<file path="src/rtl/input_conditioner.sv">
// input_conditioner: per-channel synchroniser, polarity fix and debounce for
// slow asynchronous board inputs (buttons, smoke, PIR, limit switches).
//
// Optional feature macro: INPUT_COND_EDGE_EN
//   defined   -> rise_o / fall_o pulses and sticky changed_o flags are built
//   undefined -> rise_o, fall_o, changed_o tied to 0, clr_i ignored
//
// Ports
//   clk        system clock (single domain)
//   reset_n    asynchronous active-low reset
//   raw_i      [NUM_CH] asynchronous pins
//   clr_i      synchronous clear of changed_o
//   level_o    [NUM_CH] debounced, polarity-corrected level
//   rise_o     [NUM_CH] one-cycle pulse, clock after level_o goes 0->1
//   fall_o     [NUM_CH] one-cycle pulse, clock after level_o goes 1->0
//   changed_o  [NUM_CH] sticky "level changed" flag

// Per-channel lane: 2-flop sync, polarity, 4-state debounce FSM, edge/sticky.
module input_conditioner_ch #(
  parameter int   DEBOUNCE_CYCLES = 1000000,
  parameter logic INV             = 1'b0
) (
  input  logic clk,
  input  logic reset_n,
  input  logic raw,
  input  logic clr,
  output logic level,
  output logic rise,
  output logic fall,
  output logic changed
);
  localparam int CW = $clog2(DEBOUNCE_CYCLES + 1);
  // Counter runs up to DEBOUNCE_CYCLES; the transition fires on the sample
  // after that, giving DEBOUNCE_CYCLES+2 clocks from pin to level.
  localparam logic [CW-1:0] CNT_MAX = CW'(DEBOUNCE_CYCLES);

  localparam logic [1:0] STABLE_LO = 2'd0;
  localparam logic [1:0] PEND_HI   = 2'd1;
  localparam logic [1:0] STABLE_HI = 2'd2;
  localparam logic [1:0] PEND_LO   = 2'd3;

  logic [1:0]    sync;
  logic          s;
  logic [1:0]    state;
  logic [CW-1:0] cnt;

  // Reset to the idle pin level so an idle active-low input looks idle.
  always_ff @(posedge clk or negedge reset_n) begin
    if (!reset_n) sync <= {2{INV}};
    else          sync <= {sync[0], raw};
  end

  assign s = sync[1] ^ INV;

  always_ff @(posedge clk or negedge reset_n) begin
    if (!reset_n) begin
      state <= STABLE_LO;
      cnt   <= '0;
      level <= 1'b0;
    end else begin
      case (state)
        STABLE_LO: if (s) begin
          state <= PEND_HI;
          cnt   <= CW'(1);
        end
        PEND_HI: begin
          if (!s) begin
            state <= STABLE_LO;
            cnt   <= '0;
          end else if (cnt == CNT_MAX) begin
            state <= STABLE_HI;
            cnt   <= '0;
            level <= 1'b1;
          end else begin
            cnt <= cnt + 1'b1;
          end
        end
        STABLE_HI: if (!s) begin
          state <= PEND_LO;
          cnt   <= CW'(1);
        end
        default: begin // PEND_LO
          if (s) begin
            state <= STABLE_HI;
            cnt   <= '0;
          end else if (cnt == CNT_MAX) begin
            state <= STABLE_LO;
            cnt   <= '0;
            level <= 1'b0;
          end else begin
            cnt <= cnt + 1'b1;
          end
        end
      endcase
    end
  end

`ifdef INPUT_COND_EDGE_EN
  logic level_d;
  logic chg_now;

  assign chg_now = level ^ level_d;

  // The pulse cycle itself also counts as a set, so a clear landing while
  // rise/fall is high cannot wipe out the event it is reporting.
  always_ff @(posedge clk or negedge reset_n) begin
    if (!reset_n) begin
      level_d <= 1'b0;
      rise    <= 1'b0;
      fall    <= 1'b0;
      changed <= 1'b0;
    end else begin
      level_d <= level;
      rise    <= level & ~level_d;
      fall    <= ~level & level_d;
      changed <= (changed & ~clr) | chg_now | rise | fall;
    end
  end
`else
  logic unused_clr;
  assign unused_clr = clr;
  assign rise       = 1'b0;
  assign fall       = 1'b0;
  assign changed    = 1'b0;
`endif
endmodule

module input_conditioner #(
  parameter int                NUM_CH          = 8,
  parameter int                DEBOUNCE_CYCLES = 1000000,
  parameter logic [NUM_CH-1:0] INVERT_MASK     = '0
) (
  input  logic              clk,
  input  logic              reset_n,
  input  logic [NUM_CH-1:0] raw_i,
  input  logic              clr_i,
  output logic [NUM_CH-1:0] level_o,
  output logic [NUM_CH-1:0] rise_o,
  output logic [NUM_CH-1:0] fall_o,
  output logic [NUM_CH-1:0] changed_o
);
  for (genvar i = 0; i < NUM_CH; i++) begin : g_ch
    input_conditioner_ch #(
      .DEBOUNCE_CYCLES (DEBOUNCE_CYCLES),
      .INV             (INVERT_MASK[i])
    ) u_ch (
      .clk     (clk),
      .reset_n (reset_n),
      .raw     (raw_i[i]),
      .clr     (clr_i),
      .level   (level_o[i]),
      .rise    (rise_o[i]),
      .fall    (fall_o[i]),
      .changed (changed_o[i])
    );
  end
endmodule

</file>
<file path="config.mk">
export PLATFORM = asap7
export DESIGN_NAME = input_conditioner
export DESIGN_NICKNAME = d
export VERILOG_FILES = /design/src/rtl/input_conditioner.sv
export SDC_FILE = /design/constraint.sdc
export NUM_CORES = 1
export LEC_CHECK = 0
export BUFFER_PORTS_ARGS = -buffer_cell BUFx2_ASAP7_75t_R
export CAP_MARGIN = 20
export CORE_MARGIN = 2.5
export CORE_UTILIZATION = 60
export CORNER = BC
export CTS_BUF_LIST = BUFx4_ASAP7_75t_R BUFx8_ASAP7_75t_R
export DETAILED_ROUTE_END_ITERATION = 12
export HOLD_SLACK_MARGIN = 12.0
export PLACE_DENSITY = 0.79
export SLEW_MARGIN = 20
export SYNTH_ARGS = -nofsm -noshare
export SYNTH_HDL_FRONTEND = slang
export SYNTH_HIERARCHICAL = 1
export SYNTH_MINIMUM_KEEP_SIZE = 0
export SYNTH_SLANG_ARGS = --single-unit
</file>
<file path="constraint.sdc">
# times in ps, capacitances in fF
create_clock -name clk -period 320 [get_ports clk]
set_input_delay 16 -clock clk [delete_from_list [all_inputs] [get_ports clk]]
set_output_delay 16 -clock clk [all_outputs]
set_load 0.5 [all_outputs]
</file>
==> summary.txt, run 1 <==
GRT
-------------------------------------------------------------------------------------
Tot GR Track Use .......................................................       0.0729
Maximum number of pins on one net before global-route repair ...........           51
Total gr overflow ......................................................            0
Global-route wire length before repair .................................      5110 um
Via count of the first global-routing pass .............................        11100

STA
-------------------------------------------------------------------------------------
Final worst path period share ..........................................        0.711
Fmax ...................................................................     4.40 GHz
Worst-case headroom to the max-slew limit ..............................        0.467
Endpoints failing hold .................................................            0
Shortest clock period the worst path allows after layout ...............       227 ps
Final setup violation count ............................................            0
Worst hold margin ......................................................      16.5 ps
Unrepaired setup endpoints after global routing ........................        false
Slew Viols, Final ......................................................            0
Slew of the pin with the lowest slew margin ............................       171 ps
Skew final .............................................................      5.14 ps
Post-Route Setup TNS ...................................................         0 ps

CLOCKING
-------------------------------------------------------------------------------------
Max Buffers Root-to-Sink ...............................................            2
CTS Sinks ..............................................................          200
Clock insertion delay at the later pin of the skew report ..............        62 ps
Hold Buf Count CTS .....................................................           53
Clock-pin slew of the registers on the worst-case setup and hold paths .        17 ps
Total clock buffers created by CTS .....................................           17
Master cell of the clock root buffer ................................... BUFx4_ASAP7_75t_R
TritonCTS clock tree ...................................................        built
CTS H-tree lvls ........................................................            4
Post-CTS Setup Inserts .................................................            0
PostCTS Resize Cnt .....................................................            0

POWER AND IR DROP
-------------------------------------------------------------------------------------
VDD IR max .............................................................      3.50 mV
Pwr Density ............................................................  7240 nW/um2
Pwr Total ..............................................................      1.43 mW
Lkg Pwr ................................................................      88.3 nW

FLOORPLAN
-------------------------------------------------------------------------------------
Count of pins on the block boundary ....................................           43
Chip width .............................................................      22.4 um
Die extent in y ........................................................      22.4 um
Starting density of the core ...........................................        0.615
CORE AREA ..............................................................      294 um2
Site row count .........................................................           63
Die area ...............................................................      500 um2

LOGIC SYNTHESIS
-------------------------------------------------------------------------------------
Synth cell types .......................................................           37
Ys Warns ...............................................................           40
Mean Syn Cell Area .....................................................    0.151 um2
Share of the synthesized area in compound gates (AO/OA/AOI/OAI) ........        0.196
Adder-Cell Fraction of Synth Area ......................................            0
Post-synthesis simple-gate area fraction ...............................        0.269
Synth async-reset ratio ................................................         1.00
Largest family of logic cells by synthesized area ...................... simple AND/OR/NAND/NOR gates
Proportion of synthesized chip area in sequential cells ................        0.419
Area share of xor/xnor cells in the synthesized design .................       0.0417
Register bit count reported by yosys ...................................          200
Cells after synthesis ..................................................         1201
Post-synthesis cell area ...............................................      181 um2
Main synth FF type ..................................................... DFFASRHQNx1_ASAP7_75t_R

SETUP PATH
-------------------------------------------------------------------------------------
Max Fanout on Critical Path ............................................           20
Crit path required time ................................................       375 ps
Critical Path Start Type ...............................................    flip-flop
Type of the worst setup path ........................................... flip-flop to flip-flop
Crit path DAT ..........................................................       282 ps
Endpoint kind of the worst setup timing path ...........................    flip-flop

DRT
-------------------------------------------------------------------------------------
Via density per instance ...............................................         7.69
Routed wire length .....................................................      3060 um
Total number of vias ...................................................        12000
DRC violations left ....................................................            0
Antenna Violating Nets Remaining .......................................            0
Violation count after the first detailed-route iteration ...............          353
Drt wl/cell ............................................................      1.96 um
Count of TritonRoute iterations in the first routing pass ..............            4

LAYOUT
-------------------------------------------------------------------------------------
Most frequent cells in the layout ...................................... 200 x DFFASRHQNx1_ASAP7_75t_R, 200 x TIEHIx1_ASAP7_75t_R, 118 x INVx1_ASAP7_75t_R
Area of all placed cells without fillers ...............................      197 um2
Synth-to-Final Area Change .............................................        9.03%
Fraction of layout cells with a size suffix above 1 ....................        0.246
Count of fill cells added during filler insertion ......................         1500
Number of inserted diodes ..............................................            0
Number of nets at the end of the flow ..................................         1434

FLOW RUN
-------------------------------------------------------------------------------------
Number of maximum-capacitance constraint violations ....................            0

PLACED DESIGN
-------------------------------------------------------------------------------------
DP Area ................................................................      188 um2
Number of input and output port buffers inserted .......................           17
Routability cong. ......................................................        0.527
Post-DP HPWL ...........................................................      2090 um

OUTCOME
-------------------------------------------------------------------------------------
Outcome ................................................................    completed

WORST HOLD PATH
-------------------------------------------------------------------------------------
Worst hold path class .................................................. input port to asynchronous set/reset pin

-- worst paths after layout --
kind                                                       from                               end  slack (ps)  cells after the start
worst max-delay path            g_ch[6].u_ch/cnt[0]$_DFFE_PN0P_  g_ch[6].u_ch/cnt[12]$_DFFE_PN0P_          93                      4
worst min-delay path                                    reset_n    g_ch[0].u_ch/sync[0]$_DFF_PN0_          17                      5
worst max register to register  g_ch[6].u_ch/cnt[0]$_DFFE_PN0P_  g_ch[6].u_ch/cnt[12]$_DFFE_PN0P_          93                      4
worst min register to register   g_ch[2].u_ch/sync[0]$_DFF_PN0_    g_ch[2].u_ch/sync[1]$_DFF_PN0_          30                      1
max in group asynchronous                               reset_n   g_ch[3].u_ch/cnt[3]$_DFFE_PN0P_         237                      5
min in group clk                                       raw_i[1]    g_ch[1].u_ch/sync[0]$_DFF_PN0_          23                      7
-- synthesized netlist by cell type (15+ instances only) --
cell type,count,area (um2)
AOI211x1_ASAP7_75t_R,28,4.90
NOR2x1_ASAP7_75t_R,36,3.15
OAI21x1_ASAP7_75t_R,47,5.48
NAND2x1_ASAP7_75t_R,65,5.69
OR4x1_ASAP7_75t_R,36,3.67
XNOR2x2_ASAP7_75t_R,32,5.13
AND3x1_ASAP7_75t_R,42,3.67
BUFx3_ASAP7_75t_R,21,1.84
XOR2x2_ASAP7_75t_R,15,2.41
OR2x2_ASAP7_75t_R,33,2.89
NOR3x1_ASAP7_75t_R,17,2.73
BUFx2_ASAP7_75t_R,49,3.57
INVx1_ASAP7_75t_R,118,5.16
AND4x1_ASAP7_75t_R,77,7.86
OR3x1_ASAP7_75t_R,47,4.11
AO21x1_ASAP7_75t_R,54,4.72
AO31x2_ASAP7_75t_R,37,8.63
OA211x2_ASAP7_75t_R,39,4.55
OR5x1_ASAP7_75t_R,20,2.33
DFFASRHQNx1_ASAP7_75t_R,200,75.8
AND2x2_ASAP7_75t_R,38,3.32
AOI21x1_ASAP7_75t_R,30,3.50
-- cell type report --
type	instances	area, um2	area share
inverters	118	5.16	0.0262
clock buffers	17	2.90	0.0147
repair buffers	81	6.15	0.0312
tie cells	224	9.80	0.0497
well taps	126	3.67	0.0186
flip-flops and latches	200	75.8	0.385
clock inverters	15	2.04	0.0104
multi-input cells	781	91.6	0.465
-- cell families after synthesis --
group	Yosys count
other	16
buffers and inverters	204
and+or+nand+nor	475
AOI/OAI and AO/OA	259
DFF	200
xor gates and xnor gates	47
-- power breakdown --
part	leakage [nW]	switching (mW)	internal (mW)
Combinational	64.2	0.107	0.0699
Clock	3.61	0.370	0.268
Sequential	20.6	0.0372	0.577
Total	88.3	0.514	0.915
-- metal layers --
metal  vias up  wire length, um  global-route usage
M6           0                0                   0
M2        6875             1120               0.163
M3         575             1640               0.156
M1        4519                -                   -
M4          43              264              0.0213
M5           0               36              0.0118
M7           -                0                   0
-- flip-flops by register name (all words and copies together), names as in the netlist --
name and count:
g_ch.u_ch/cnt 160, g_ch.u_ch/level 8, g_ch.u_ch/state 16, g_ch.u_ch/sync 16
-- worst max-delay path, stage by stage, from the launching register on --
cell	delay (ps)
DFFASRHQNx1_ASAP7_75t_R	64
AND4x1_ASAP7_75t_R	30
AND5x2_ASAP7_75t_R	34
NAND3x1_ASAP7_75t_R	40
OA211x2_ASAP7_75t_R	50
-- metrics by stage --
stage,utilization,setup slack [ps],std cells
3_3_place_gp,0.641,101,1477
5_1_grt,0.671,88.2,1562
3_5_place_dp,0.641,99.3,1477
2_1_floorplan,-,125,1409
6_report,0.671,92.6,1562
4_1_cts,0.671,94.8,1562
(Power assumes the default switching activity.)
==> inputs of run 2 (changes only) <==
==> constraint.sdc (replaced) <==
# times in ps, capacitances in fF
create_clock -name clk -period 220 [get_ports clk]
set_input_delay 11 -clock clk [delete_from_list [all_inputs] [get_ports clk]]
set_output_delay 11 -clock clk [all_outputs]
set_load 0.5 [all_outputs]
==> run 2 against run 1 <==
Compared with the run above:
- hold slack got worse by 2.7 ps
- critical path type unchanged
- non-clock buffer count is 70 higher
- combinational power grew 77%
==> summary.txt, run 2 (synthesis gave the netlist of run 1 again) <==
LAYOUT
-------------------------------------------------------------------------------------
Number of nets at the end of the flow ..................................         1504   was 1434
Most frequent cells in the layout ...................................... 200 x DFFASRHQNx1_ASAP7_75t_R, 200 x TIEHIx1_ASAP7_75t_R, 118 x INVx1_ASAP7_75t_R   unchanged
Area of all placed cells without fillers ...............................      204 um2   was 197 um2
Top flop regs .......................................................... g_ch.u_ch/cnt (160), g_ch.u_ch/state (16), g_ch.u_ch/sync (16)   unchanged
Number of inserted diodes ..............................................            0   unchanged
Number of flip-flops under the largest register name ...................          160   unchanged
Synth-to-Final Area Change .............................................        12.8%   was 9.03%
Fraction of layout cells with a size suffix above 1 ....................        0.281   was 0.246
Register with the highest flop count ................................... g_ch.u_ch/cnt   unchanged

GRT
-------------------------------------------------------------------------------------
Global-route wire length before repair .................................      5300 um   was 5110 um
Total gr overflow ......................................................            0   unchanged
Maximum number of pins on one net before global-route repair ...........           47   was 51
Via count of the first global-routing pass .............................        11400   was 11100
Tot GR Track Use .......................................................       0.0761   was 0.0729

SETUP PATH
-------------------------------------------------------------------------------------
Endpoint kind of the worst setup timing path ...........................    flip-flop   unchanged
R2r startpoint ......................................................... g_ch[3].u_ch/state[1]$_DFFE_PN0P_   was g_ch[6].u_ch/cnt[0]$_DFFE_PN0P_
Worst Reg2Reg Path Length in Cells .....................................            4   unchanged
Crit path required time ................................................       266 ps   was 375 ps
Setup crit start ....................................................... g_ch[3].u_ch/state[1]$_DFFE_PN0P_   was g_ch[6].u_ch/cnt[0]$_DFFE_PN0P_
R2r endpoint ........................................................... g_ch[3].u_ch/cnt[14]$_DFFE_PN0P_   was g_ch[6].u_ch/cnt[12]$_DFFE_PN0P_
Critical Path Start Type ...............................................    flip-flop   unchanged
Crit path DAT ..........................................................       255 ps   was 282 ps
Type of the worst setup path ........................................... flip-flop to flip-flop   unchanged
Maximum cell stage delay along the critical path .......................        55 ps   was 64 ps
Worst path bufs/invs ...................................................            0   unchanged
Cell-by-cell trace of the critical path ................................ XNOR2x2, AND2x2, OR2x2, AND4x2   was AND4x1, AND5x2, NAND3x1, OA211x2
Top delay family on crit path .......................................... simple AND/OR/NAND/NOR gates   unchanged
Reg2Reg Setup Slack ....................................................        12 ps   was 93 ps
Max Fanout on Critical Path ............................................           16   was 20
Master of the slowest instance on the critical path .................... DFFASRHQNx1_ASAP7_75t_R   unchanged

POWER AND IR DROP
-------------------------------------------------------------------------------------
Lkg Pwr ................................................................      97.1 nW   was 88.3 nW
Combinational group share of total power ...............................        0.148   was 0.124
VDD IR max .............................................................      6.54 mV   was 3.50 mV
Cell internal pwr ......................................................      1.37 mW   was 0.915 mW
Clock power frac .......................................................        0.440   was 0.446
Psw ....................................................................     0.750 mW   was 0.514 mW
Switching share of total power .........................................        0.354   was 0.360
Pwr Density ............................................................ 10400 nW/um2   was 7240 nW/um2
Reg power frac .........................................................        0.412   was 0.430

OUTCOME
-------------------------------------------------------------------------------------
Outcome ................................................................    completed   unchanged

CLOCKING
-------------------------------------------------------------------------------------
Master cell of the clock root buffer ................................... BUFx4_ASAP7_75t_R   unchanged
Clock-pin slew of the registers on the worst-case setup and hold paths .        18 ps   was 17 ps
TritonCTS clock tree ...................................................        built   unchanged
CTS H-tree lvls ........................................................            4   unchanged
Clock insertion delay at the later pin of the skew report ..............        62 ps   about the same
CTS Sinks ..............................................................          200   unchanged
Max Buffers Root-to-Sink ...............................................            2   unchanged
Total clock buffers created by CTS .....................................           17   unchanged

FLOW RUN
-------------------------------------------------------------------------------------
Number of maximum-capacitance constraint violations ....................            0   unchanged

DRT
-------------------------------------------------------------------------------------
Drt wl/cell ............................................................      1.95 um   was 1.96 um
Routed wire length .....................................................      3180 um   was 3060 um
M4 wire length .........................................................       258 um   was 264 um
Count of TritonRoute iterations in the first routing pass ..............            4   unchanged
DRC violations left ....................................................            0   unchanged
DRT M2 WL ..............................................................      1140 um   was 1120 um
Via density per instance ...............................................         7.57   was 7.69
M3 routed wirelength ...................................................      1740 um   was 1640 um
Total number of vias ...................................................        12400   was 12000
Violation count after the first detailed-route iteration ...............          372   was 353
Antenna Violating Nets Remaining .......................................            0   unchanged

WORST HOLD PATH
-------------------------------------------------------------------------------------
Worst hold path class .................................................. input port to asynchronous set/reset pin   unchanged

STA
-------------------------------------------------------------------------------------
Shortest clock period the worst path allows after layout ...............       208 ps   was 227 ps
Skew final .............................................................      5.26 ps   was 5.14 ps
Final setup violation count ............................................            0   unchanged
Post-Route Setup TNS ...................................................         0 ps   unchanged
Unrepaired setup endpoints after global routing ........................        false   unchanged
Slew of the pin with the lowest slew margin ............................       156 ps   was 171 ps
Final worst path period share ..........................................        0.947   was 0.711
Slew Viols, Final ......................................................            0   unchanged
Fmax ...................................................................     4.80 GHz   was 4.40 GHz
Worst-case headroom to the max-slew limit ..............................        0.513   was 0.467
Endpoints failing hold .................................................            0   unchanged

FLOORPLAN
-------------------------------------------------------------------------------------
Chip width .............................................................      22.4 um   unchanged
Starting density of the core ...........................................        0.615   unchanged
Count of pins on the block boundary ....................................           43   unchanged
CORE AREA ..............................................................      294 um2   unchanged
Site row count .........................................................           63   unchanged
Die area ...............................................................      500 um2   unchanged
Die extent in y ........................................................      22.4 um   unchanged

PLACED DESIGN
-------------------------------------------------------------------------------------
DP Area ................................................................      195 um2   was 188 um2
Routability cong. ......................................................        0.520   was 0.527
Number of input and output port buffers inserted .......................           17   unchanged
Post-DP HPWL ...........................................................      2230 um   was 2090 um

-- run 2: cell count changes in the layout (fill, tap and decap cells not counted), moves of 2 or more --
cell                delta
INVx3_ASAP7_75t_R      -2
BUFx3_ASAP7_75t_R     +63
BUFx6f_ASAP7_75t_R     +6
INVx2_ASAP7_75t_R      +2
INVx5_ASAP7_75t_R      -3
-- run 2: tightest hold or removal path, delay by kind of cell --
kind,cells,cell delay [ps]
buffers and inverters,6,86
-- run 2: how the worst max path moves through the flow --
stage	slack, ps	cells after the start	to
floorplan	25	6	g_ch[7].u_ch/cnt[8]$_DFFE_PN0P_
global placement	20	4	g_ch[4].u_ch/cnt[19]$_DFFE_PN0P_
detailed placement	19	4	g_ch[5].u_ch/cnt[19]$_DFFE_PN0P_
CTS	15	4	g_ch[4].u_ch/cnt[19]$_DFFE_PN0P_
global route	9	4	g_ch[4].u_ch/cnt[19]$_DFFE_PN0P_
finish	12	4	g_ch[3].u_ch/cnt[14]$_DFFE_PN0P_
-- run 2: stage by stage --
stage / hold WS, ps / worst slack [ps] / std cells / util / power (mW)
5_1_grt: 12.8 / 8.86 / 1632 / 0.694 / 2.18
3_3_place_gp: 12.1 / 20.0 / 1546 / 0.663 / 1.18
3_5_place_dp: 12.2 / 19.2 / 1546 / 0.663 / 1.18
2_1_floorplan: -5.90 / 25.2 / 1409 / - / 1.13
4_1_cts: 12.9 / 15.4 / 1632 / 0.694 / 2.12
6_report: 13.8 / 11.6 / 1632 / 0.694 / 2.12
-- run 2: power groups by stage --
| stage | registers (mW) | clock network (mW) | logic (mW) |
|---|---|---|---|
| after floorplan | 0.897 | 0 | 0.235 |
| after CTS | 0.872 | 0.940 | 0.310 |
| after detailed placement | 0.894 | 0 | 0.289 |
| after global placement | 0.893 | 0 | 0.286 |
| after global routing | 0.873 | 0.981 | 0.330 |
| final | 0.871 | 0.930 | 0.314 |
-- run 2: area by class of cell --
type                            instances  area (um2)
Tie cell                              224        9.80
Clock inverter                         14        2.38
Inverter                              118        5.16
Fill cell                            1425        89.9
Multi-Input combinational cell        781        91.6
Timing Repair Buffer                  151        12.6
Tap cell                              126        3.67
Sequential cell                       200        75.8
Clock buffer                           18        3.00
-- run 2: per-layer routing --
metal / track usage / vias to the layer above / part of all wire
M6: 0 / 0 / 0
M3: 0.167 / 607 / 0.55
M2: 0.168 / 7041 / 0.36
M7: 0 / - / 0
M1: - / 4659 / -
M5: 0.0105 / 0 / 0.010
M4: 0.0206 / 43 / 0.081
-- run 2: timing repair --
| item | CTS | global route |
|---|---|---|
| hold buffers | 54 | 0 |
| hold endpoints to repair | 79 | 0 |
| gates resized for setup | 0 | 0 |
| endpoints found under the setup margin | 0 | 0 |
| setup buffers | 0 | 0 |
